**src/rtl/key_debounce.sv**
```systemverilog
// key_debounce: strobe-sampled push-button debouncer with press/release pulses.
// Optional auto-repeat of press pulses when KEY_DEBOUNCE_AUTOREPEAT_EN is defined.
`timescale 1ns/1ps

module key_debounce #(
    parameter int unsigned STABLE_SAMPLES = 4,
    parameter int unsigned REPEAT_DELAY   = 8,
    parameter int unsigned REPEAT_RATE    = 2
) (
    input  logic       clk,
    input  logic       rst,
    input  logic       tick_in,
    input  logic       key_n,
    output logic       key_level,
    output logic       press,
    output logic       release_pulse,
    output logic [7:0] press_count
);

    if (STABLE_SAMPLES < 2 || STABLE_SAMPLES > 15 ||
        REPEAT_DELAY < 1 || REPEAT_RATE < 1) begin : g_bad_params
        $error("key_debounce: parameter out of range");
    end

    typedef enum logic [1:0] {
        IDLE,
        PRESS_WAIT,
        PRESSED,
        RELEASE_WAIT
    } state_e;

    localparam logic [3:0] STABLE_CNT = 4'(STABLE_SAMPLES);

    logic       sync1_q, sync1_d;
    logic       sync2_q, sync2_d;
    logic       tick_q, tick_d;
    logic       pressed_s;
    logic       strobe;

    state_e     state_q, state_d;
    logic [3:0] cnt_q, cnt_d;
    logic       accept_press;
    logic       accept_release;
    logic       repeat_hit;

    logic       key_level_q, key_level_d;
    logic       press_q, press_d;
    logic       release_q, release_d;
    logic [7:0] press_count_q, press_count_d;

    // Synchronizer and strobe edge detector idle in the released / high state.
    always_comb begin
        sync1_d = key_n;
        sync2_d = sync1_q;
        tick_d  = tick_in;
    end

    always_ff @(posedge clk) begin
        if (rst) begin
            sync1_q <= 1'b1;
            sync2_q <= 1'b1;
            tick_q  <= 1'b1;
        end else begin
            sync1_q <= sync1_d;
            sync2_q <= sync2_d;
            tick_q  <= tick_d;
        end
    end

    assign pressed_s = ~sync2_q;
    assign strobe    = tick_in & ~tick_q;

    always_ff @(posedge clk) begin
        if (rst) begin
            state_q       <= IDLE;
            cnt_q         <= '0;
            key_level_q   <= 1'b0;
            press_q       <= 1'b0;
            release_q     <= 1'b0;
            press_count_q <= '0;
        end else begin
            state_q       <= state_d;
            cnt_q         <= cnt_d;
            key_level_q   <= key_level_d;
            press_q       <= press_d;
            release_q     <= release_d;
            press_count_q <= press_count_d;
        end
    end

    always_comb begin
        state_d        = state_q;
        cnt_d          = cnt_q;
        accept_press   = 1'b0;
        accept_release = 1'b0;
        if (strobe) begin
            unique case (state_q)
                IDLE: begin
                    if (pressed_s) begin
                        state_d = PRESS_WAIT;
                        cnt_d   = 4'd1;
                    end
                end
                PRESS_WAIT: begin
                    if (!pressed_s) begin
                        state_d = IDLE;
                        cnt_d   = '0;
                    end else if (cnt_q + 4'd1 == STABLE_CNT) begin
                        state_d      = PRESSED;
                        cnt_d        = '0;
                        accept_press = 1'b1;
                    end else begin
                        cnt_d = cnt_q + 4'd1;
                    end
                end
                PRESSED: begin
                    if (!pressed_s) begin
                        state_d = RELEASE_WAIT;
                        cnt_d   = 4'd1;
                    end
                end
                RELEASE_WAIT: begin
                    if (pressed_s) begin
                        state_d = PRESSED;
                        cnt_d   = '0;
                    end else if (cnt_q + 4'd1 == STABLE_CNT) begin
                        state_d        = IDLE;
                        cnt_d          = '0;
                        accept_release = 1'b1;
                    end else begin
                        cnt_d = cnt_q + 4'd1;
                    end
                end
                default: begin
                    state_d = IDLE;
                    cnt_d   = '0;
                end
            endcase
        end
    end

`ifdef KEY_DEBOUNCE_AUTOREPEAT_EN
    localparam int unsigned REP_MAX =
        (REPEAT_DELAY > REPEAT_RATE) ? REPEAT_DELAY : REPEAT_RATE;
    localparam int unsigned REP_W = $clog2(REP_MAX + 1);
    localparam logic [REP_W-1:0] DELAY_CNT = REP_W'(REPEAT_DELAY);
    localparam logic [REP_W-1:0] RATE_CNT  = REP_W'(REPEAT_RATE);

    logic [REP_W-1:0] rep_cnt_q, rep_cnt_d;
    logic             rep_fast_q, rep_fast_d;
    logic [REP_W-1:0] rep_thresh;

    assign rep_thresh = rep_fast_q ? RATE_CNT : DELAY_CNT;

    // Counter only lives while the FSM stays in PRESSED across this edge.
    always_comb begin
        rep_cnt_d  = rep_cnt_q;
        rep_fast_d = rep_fast_q;
        repeat_hit = 1'b0;
        if (state_q != PRESSED || state_d != PRESSED) begin
            rep_cnt_d  = '0;
            rep_fast_d = 1'b0;
        end else if (strobe && pressed_s) begin
            if (rep_cnt_q + REP_W'(1) == rep_thresh) begin
                repeat_hit = 1'b1;
                rep_cnt_d  = '0;
                rep_fast_d = 1'b1;
            end else begin
                rep_cnt_d = rep_cnt_q + REP_W'(1);
            end
        end
    end

    always_ff @(posedge clk) begin
        if (rst) begin
            rep_cnt_q  <= '0;
            rep_fast_q <= 1'b0;
        end else begin
            rep_cnt_q  <= rep_cnt_d;
            rep_fast_q <= rep_fast_d;
        end
    end
`else
    assign repeat_hit = 1'b0;
`endif

    always_comb begin
        press_d     = accept_press | repeat_hit;
        release_d   = accept_release;
        key_level_d = key_level_q;
        if (accept_press) begin
            key_level_d = 1'b1;
        end
        if (accept_release) begin
            key_level_d = 1'b0;
        end
        press_count_d = press_count_q + {7'd0, press_d};
    end

    assign key_level     = key_level_q;
    assign press         = press_q;
    assign release_pulse = release_q;
    assign press_count   = press_count_q;

    a_no_overlap: assert property (@(posedge clk) disable iff (rst)
        !(press && release_pulse));
    a_press_pulse: assert property (@(posedge clk) disable iff (rst)
        press |=> !press);
    a_release_pulse: assert property (@(posedge clk) disable iff (rst)
        release_pulse |=> !release_pulse);

endmodule

```
**config.mk**
```make
export PLATFORM = asap7
export DESIGN_NAME = key_debounce
export DESIGN_NICKNAME = d
export VERILOG_FILES = /design/src/rtl/key_debounce.sv
export SDC_FILE = /design/constraint.sdc
export NUM_CORES = 1
export LEC_CHECK = 0
export BUFFER_PORTS_ARGS = -buffer_cell BUFx2_ASAP7_75t_R
export CAP_MARGIN = 20
export CORE_ASPECT_RATIO = 1.1
export CORE_MARGIN = 1
export CORE_UTILIZATION = 40
export CORNER = TC
export DETAILED_ROUTE_END_ITERATION = 7
export GPL_ROUTABILITY_DRIVEN = 1
export PLACE_DENSITY = 0.71
export SYNTH_ARGS = -nofsm -noshare
export SYNTH_HDL_FRONTEND = slang
export SYNTH_SLANG_ARGS = --single-unit
```
**constraint.sdc**
```tcl
# times in ps, capacitances in fF
create_clock -name clk -period 290 [get_ports clk]
set_input_delay 14.5 -clock clk [delete_from_list [all_inputs] [get_ports clk]]
set_output_delay 14.5 -clock clk [all_outputs]
set_load 10 [all_outputs]
```
# Yosys cells after proc, flatten, opt, wreduce, memory -nomap -nowiden
# Index checks and enable logic that the tools add are counted.
[word_totals]
regBits = 20
wordCells = 45
input_bits = 4
output_inout_bits = 11
[op_classes]
addsub = 2
reduce_logical = 4
eq_ne = 8
bitwise = 2
n_mux = 20
[ops]
columns = ["op", "n"]
rows = [
  ["$mux 4", 5],
  ["$pmux 4 s4", 1],
  ["$mux 2", 6],
  ["$add 8x1->8", 1],
  ["$pmux 2 s4", 1],
  ["$mux 1", 7],
  ["$ne 3x3->1 const B", 2],
  ["$reduce_and 5->1", 1],
  ["$add 4x1->4 const B", 1],
  ["$eq 2x2->1 const B", 2],
  ["$eq 4x3->1 const B", 1],
  ["$ne 2x2->1 const B", 2],
  ["$reduce_and 3->1", 1],
  ["$eq 2x1->1 const B", 1],
  ["$logic_not 2->1", 1],
  ["$reduce_or 2->1", 1],
  ["$and 1x1->1", 1],
  ["$not 1->1", 1],
]

# Logic depth before layout (Yosys ltp)
# Gate-level depths: netlist of run 1.
[logic_depth]
ltp_word = 7
ltp_mapped = 5
mapped_depth_nobuf = 4

# Worst setup path after synthesis of run 1
# No wires, ideal clock.
[synth_path]
path_kind = "register to register"
from = "register press_count_q[2], in the netlist press_count[2]"
to = "register press_count_q[7], in the netlist press_count[7]"
path_slack_ps = 31.9
synth_period_minus_slack_ps = 258.1
path_stages_with_launch = 5
arrival_time_ps = 238.1
path_buffers = 0
setup_ps = 20.0
required_ps = 270.0
path_cell_list = "DFFHQNx1 INVx1 AND5x1 AND5x1 AO21x1"
[synth_between]
elab_chain_cells = 1
[synth_rtl]
columns = ["item", "line", "source"]
rows = [
  ["start, declared", "49", "logic [7:0] press_count_q, press_count_d;"],
  ["start signal, assigned", "87", "press_count_q <= press_count_d;"],
  ["$add 8x1->8", "197", "press_count_d = press_count_q + {7'd0, press_d};"],
]
# Every way passes these cells.
# A chain may end at the register's enable or synchronous reset.

# Final worst setup path of run 1
[layout_path]
from = "register cnt_q[0]"
to = "register press_count_q[5], in the netlist press_count[5]"
[layout_between]
elab_chain_cells = 7
[layout_rtl]
columns = ["item", "line", "source"]
rows = [
  ["start, declared", "41", "logic [3:0] cnt_q, cnt_d;"],
  ["start signal, assigned", "83", "cnt_q <= cnt_d;"],
  ["$add 4x1->4", "108", "end else if (cnt_q + 4'd1 == STABLE_CNT) begin"],
  ["$eq 4x3->1", "108", ""],
  ["$mux 1", "108", ""],
  ["$mux 1", "105", "if (!pressed_s) begin"],
  ["$mux 1", "97", "unique case (state_q)"],
  ["$mux 1", "96", "if (strobe) begin"],
  ["$add 8x1->8", "197", ""],
]
# Every way passes these cells.

==> results of run 1 <==
-- cells in the mapped netlist (2+ instances only) --
library cell,n,area (sq um)
AND2x2,3,0.262
AND3x1,6,0.525
AND4x1,2,0.204
AND5x1,4,0.467
AO21x1,5,0.437
AO21x2,2,0.204
AOI21x1,4,0.467
BUFx2,3,0.219
DFFHQNx1,20,5.83
INVx1,17,0.744
NAND2x1,4,0.350
NOR2x1,7,0.612
OA21x2,6,0.612
OAI21x1,4,0.467
OR2x2,5,0.437
OR3x1,6,0.525
OR4x1,6,0.612
-- area by class of cell --
type / instances / area (sq um)
clock buffer: 4 / 0.335
fill: 171 / 18.0
inverter: 18 / 0.802
multi-input combinational: 72 / 7.51
sequential: 20 / 5.83
tap: 46 / 1.34
timing repair buffer: 19 / 1.40
-- stage by stage --
stage | setup WS (ps) | instances | utilization, %
after floorplan | 31.9 | 114 | -
after global placement | 49.7 | 171 | 47.1
after detailed placement | 45.5 | 171 | 47.1
after CTS | 42.5 | 179 | 48.9
after global routing | 35.4 | 179 | 48.9
final | 42.3 | 179 | 48.9
-- routing by layer --
layer	up-vias	global-route usage (%)	wire, um
M1	433	-	-
M2	546	9.89	93
M3	42	9.84	114
M4	9	1.83	19
M5	0	1.92	6
M6	0	0	0
M7	-	0	0
-- where the power goes --
group	internal [uW]	switching [uW]	leakage [uW]
clock	17.0	25.1	0.000341
sequential	81.5	0.694	0.00438
combinational	3.31	4.40	0.0101
total	102	30.2	0.0148
-- worst paths after layout --
| check | slack [ps] | cells past startpoint | endpoint |
|---|---|---|---|
| worst min-delay path | 5 | 3 | tick_q |
| worst min register to register | 44 | 1 | sync2_q |
| worst max register to register | 42 | 4 | press_count[5] |
| worst max-delay path | 42 | 4 | press_count[5] |
-- state kept, by name, indices dropped and copies added, names as in the netlist --
name and flops:
cnt_q 4, sync2_q 1, tick_q 1, key_level 1
state_q 2, release_pulse 1, press 1, press_count 8
sync1_q 1
-- timing repair --
action,in CTS,in global routing
setup buffers,0,0
hold endpoints to repair,3,0
hold buffers,4,0
setup endpoints to repair,0,0
-- kinds of logic (layout without fill, tap and decap cells) --
logic type	count (synthesis)	in the layout	synth area share [%]
and+or+nand+nor	48	48	33.5
buffers and inverters	22	41	7.67
xor gates and xnor gates	1	1	1.11
DFF	20	20	40.4
AOI/OAI and AO/OA	23	23	17.4
-- critical path, cell delays in order (launching register included) --
cell	delay, ps
DFFHQNx1	75
OR2x2	37
OR5x1	63
OR4x1	46
AOI21x1	13
==> flow_metrics.tcl, run 1 <==
set metrics [dict create \
    status "completed" \
    required_ps 324 \
    whs_ps 5.18 \
    cts_buffers 3 \
    slew_headroom_pct 71.6 \
    layout_min_cycle_time_ps 248 \
    fin_tns_setup_ps 0 \
    syn_inst 114 \
    grt_pass1_wl_um 402 \
    core_sq_um 35.2 \
    io_pins 15 \
    via_per_inst 5.75 \
    ys_async_sr_fraction_pct 0 \
    ys.flop_type "DFFHQNx1" \
    worstSetupStartpointType "flop" \
    total_power_uw 132 \
    layout_common_cells "BUFx2 (21), DFFHQNx1 (20), INVx1 (17), NOR2x1 (7)" \
    rsz0062_at_grt "no" \
    endpoint_kind "flop" \
    timing.final.crit_share_pct 85.4 \
    irDropWorstVdd_v 0.00389 \
    power.density_nw_per_um2 7660 \
    dieWidth_um 7.73 \
    final_common_cell "BUFx2" \
    cts_max_level 1 \
    cts_sinks 20 \
    tightest_slew_ps 91.0 \
    total_leakage_power_uw 0.0148 \
    cts_resized 0 \
    skew_ps 4.38 \
    min_from "tick_in" \
    final_layout_size_suffix_gt1_share_pct 33.1 \
    hold_viol_final 0 \
    setup_viol 0 \
    dr.pass1.iters 2 \
    place.gp.congestion 0.471 \
    netlist_area_sq_um 14.4 \
    nets 138 \
    io_buffer_count 14 \
    cts.root.buffer_cell "BUFx2" \
    crit_start "cnt_q[0]" \
    cts_tree "built" \
    rows 23 \
    synth_fp_nets 118 \
    clk_path_buf_depth 2 \
    clkSlewWorstSetupHoldPaths_ps 35 \
    grt_overflow_total 0 \
    drt_wl_total_um 233 \
    maxSlewViolCount 0 \
    num_vias 1030 \
    drtIter0Drc 22 \
    synthToLayoutAreaGrowth_pct 19.2 \
    ys_warn_count 1 \
    avgSynthCellArea_sq_um 0.127 \
    min_path_type "primary input to flop" \
    grt_max_degree 14 \
    drc 0 \
    place_area_sq_um 16.6 \
    die_h_um 8.30 \
    max_freq_ghz 4.04 \
    ys_ff_latch 20 \
    postLayoutCellArea_sq_um 17.2 \
    maxCapViolCount 0 \
    avgRoutedWirePerCell_um 1.30 \
    initial_core_util_pct 41.0 \
    synth_cell_type_count 27 \
    reg2reg_from "cnt_q[0]" \
    cp_max_fo 6 \
    yosysSeqAreaShare_pct 40.4 \
    die-area_sq_um 64.2 \
    critical_path_class "flop to flop" \
    ant_nets 0 \
    crit_arrival_ps 282 \
    grt_pass1_vias 999 \
    dp.final_hpwl_um 176 \
    insertion_delay_ps 47 \
    antenna_cells 0 \
    grt_use_total_pct 4.82 \
]
(Power assumes the default switching activity.)
==> run 2, diff against run 1 <==
==> config.mk (replaced) <==
export PLATFORM = asap7
export DESIGN_NAME = key_debounce
export DESIGN_NICKNAME = d
export VERILOG_FILES = /design/src/rtl/key_debounce.sv
export SDC_FILE = /design/constraint.sdc
export NUM_CORES = 1
export LEC_CHECK = 0
export CAP_MARGIN = 20
export CORE_ASPECT_RATIO = 1.1
export CORE_MARGIN = 1
export CORE_UTILIZATION = 40
export CORNER = TC
export DETAILED_ROUTE_END_ITERATION = 7
export DONT_BUFFER_PORTS = 1
export GPL_ROUTABILITY_DRIVEN = 1
export PLACE_DENSITY = 0.67
export SYNTH_ARGS = -nofsm -noshare
export SYNTH_HDL_FRONTEND = slang
export SYNTH_SLANG_ARGS = --single-unit
==> flow_metrics.tcl, run 2 (synthesis gave the netlist of run 1 again) <==
set metrics [dict create \
    status "completed" \
    rows 23 \
    power.density_nw_per_um2 7700 \
    cts_max_level 1 \
    via_per_inst 5.84 \
    synthToLayoutAreaGrowth_pct 18.3 \
    layout_min_cycle_time_ps 259 \
    core_sq_um 35.2 \
    max_freq_ghz 3.86 \
    required_ps 329 \
    initial_core_util_pct 41.0 \
    internal-power_uw 102 \
    grt_pass1_wl_um 405 \
    place_ws_ps 45.7 \
    hold_viol_final 0 \
    dieWidth_um 7.73 \
    cp_max_fo 11 \
    setup_viol 0 \
    slowest_delay_ps 87 \
    skew_ps 4.13 \
    clk_path_buf_depth 2 \
    drt_wl_total_um 237 \
    p_sw_uw 29.8 \
    io_pins 15 \
    drtIter0Drc 7 \
    io_buffer_count 0 \
    dp.final_hpwl_um 178 \
    place.gp.congestion 0.459 \
    largest_reg_flops 8 \
    finalWorstSetupSlack_ps 30.6 \
    final_layout_size_suffix_gt1_share_pct 31.5 \
    total_power_uw 132 \
    layout_common_cells "DFFHQNx1 (20), INVx1 (17), BUFx2 (12), NOR2x1 (7), BUFx3 (7)" \
    cts_buffers 3 \
    crit_chain "XOR2x2 > OR3x1 > OR4x1 > AOI21x1 > BUFx2" \
    endpoint_kind "flop" \
    cts_tree "built" \
    crit_arrival_ps 299 \
    avgRoutedWirePerCell_um 1.35 \
    cts_resized 0 \
    die-area_sq_um 64.2 \
    insertion_delay_ps 47 \
    worstSetupStartpointType "flop" \
    fin_tns_setup_ps 0 \
    num_vias 1028 \
    irDropWorstVdd_v 0.00552 \
    antenna_cells 0 \
    grt_pass1_vias 962 \
    dr.pass1.iters 2 \
    finish.utilization_pct 48.5 \
    min_path_type "primary input to flop" \
    clkPwrFrac_pct 31.8 \
    tightest_slew_ps 99.3 \
    ant_nets 0 \
    maxCapViolCount 0 \
    grt_overflow_total 0 \
    grt_use_total_pct 4.83 \
    comb_power_share_pct 5.6 \
    m4_wirelength_um 24 \
    slew_headroom_pct 69.0 \
    cts_sinks 20 \
    critPathSlowestCell "DFFHQNx1" \
    maxSlewViolCount 0 \
    clkSlewWorstSetupHoldPaths_ps 35 \
    timing.final.crit_share_pct 89.4 \
    nets 135 \
    final_common_cell "DFFHQNx1" \
    total_leakage_power_uw 0.0149 \
    m2_length_um 92 \
    critical_path_class "flop to flop" \
    drc 0 \
    seq_power_share_pct 62.6 \
    die_h_um 8.30 \
    grt_max_degree 14 \
    switching_share_pct 22.6 \
    cts.root.buffer_cell "BUFx2" \
    route.m3.wl_um 116 \
    rsz0062_at_grt "no" \
]
-- run 2: area by class of cell --
| class | instances | area [sq um] |
|---|---|---|
| multi-input combinational | 72 | 7.51 |
| inverter | 18 | 0.802 |
| tap | 46 | 1.34 |
| clock buffer | 4 | 0.335 |
| sequential | 20 | 5.83 |
| fill | 184 | 18.1 |
| timing repair buffer | 16 | 1.27 |
-- run 2: power groups by stage --
stage	sequential (uW)	clock, uW	combinational (uW)
after floorplan	85.5	0	5.82
after global placement	86.0	0	4.59
after detailed placement	86.1	0	4.61
after CTS	82.4	42.8	7.13
after global routing	82.4	44.9	7.63
final	82.4	41.9	7.32
-- run 2: path summary, 6_finish.rpt --
path,startpoint,end,slack [ps],cells after the start
max,sync2_q,cnt_q[2],31,5
min,tick_in,state_q[0],2,3
max reg2reg,sync2_q,cnt_q[2],31,5
min reg2reg,sync1_q,sync2_q,45,1
-- run 2: metrics by stage --
stage,hold WS [ps],cells,area (sq um)
CTS,0.301,175,17.0
finish,2.27,176,17.1
global route,0.674,176,17.1
global placement,11.2,163,16.1
detailed placement,11.6,163,16.1
floorplan,22.2,114,14.4
-- run 2: repair_timing --
action | 4_1_cts | 5_1_grt
setup buffers | 0 | 0
hold buffers | 8 | 1
endpoints found under the hold margin | 16 | 1
-- run 2: critical path: cells and delay by family (launching register included) --
kind            cells  cell delay [ps]
flops               1               87
simple gates        2               76
xor+xnor            1               53
buf+inv             1               21
compound gates      1               13
-- run 2: metal layers --
| layer | part of all wire (%) | global-route usage, % | vias to the layer above |
|---|---|---|---|
| M7 | 0 | 0 | - |
| M6 | 0 | 0 | 0 |
| M5 | 1.7 | 0.661 | 0 |
| M4 | 10 | 2.61 | 10 |
| M3 | 49 | 10.0 | 46 |
| M2 | 39 | 10.1 | 545 |
| M1 | - | - | 427 |
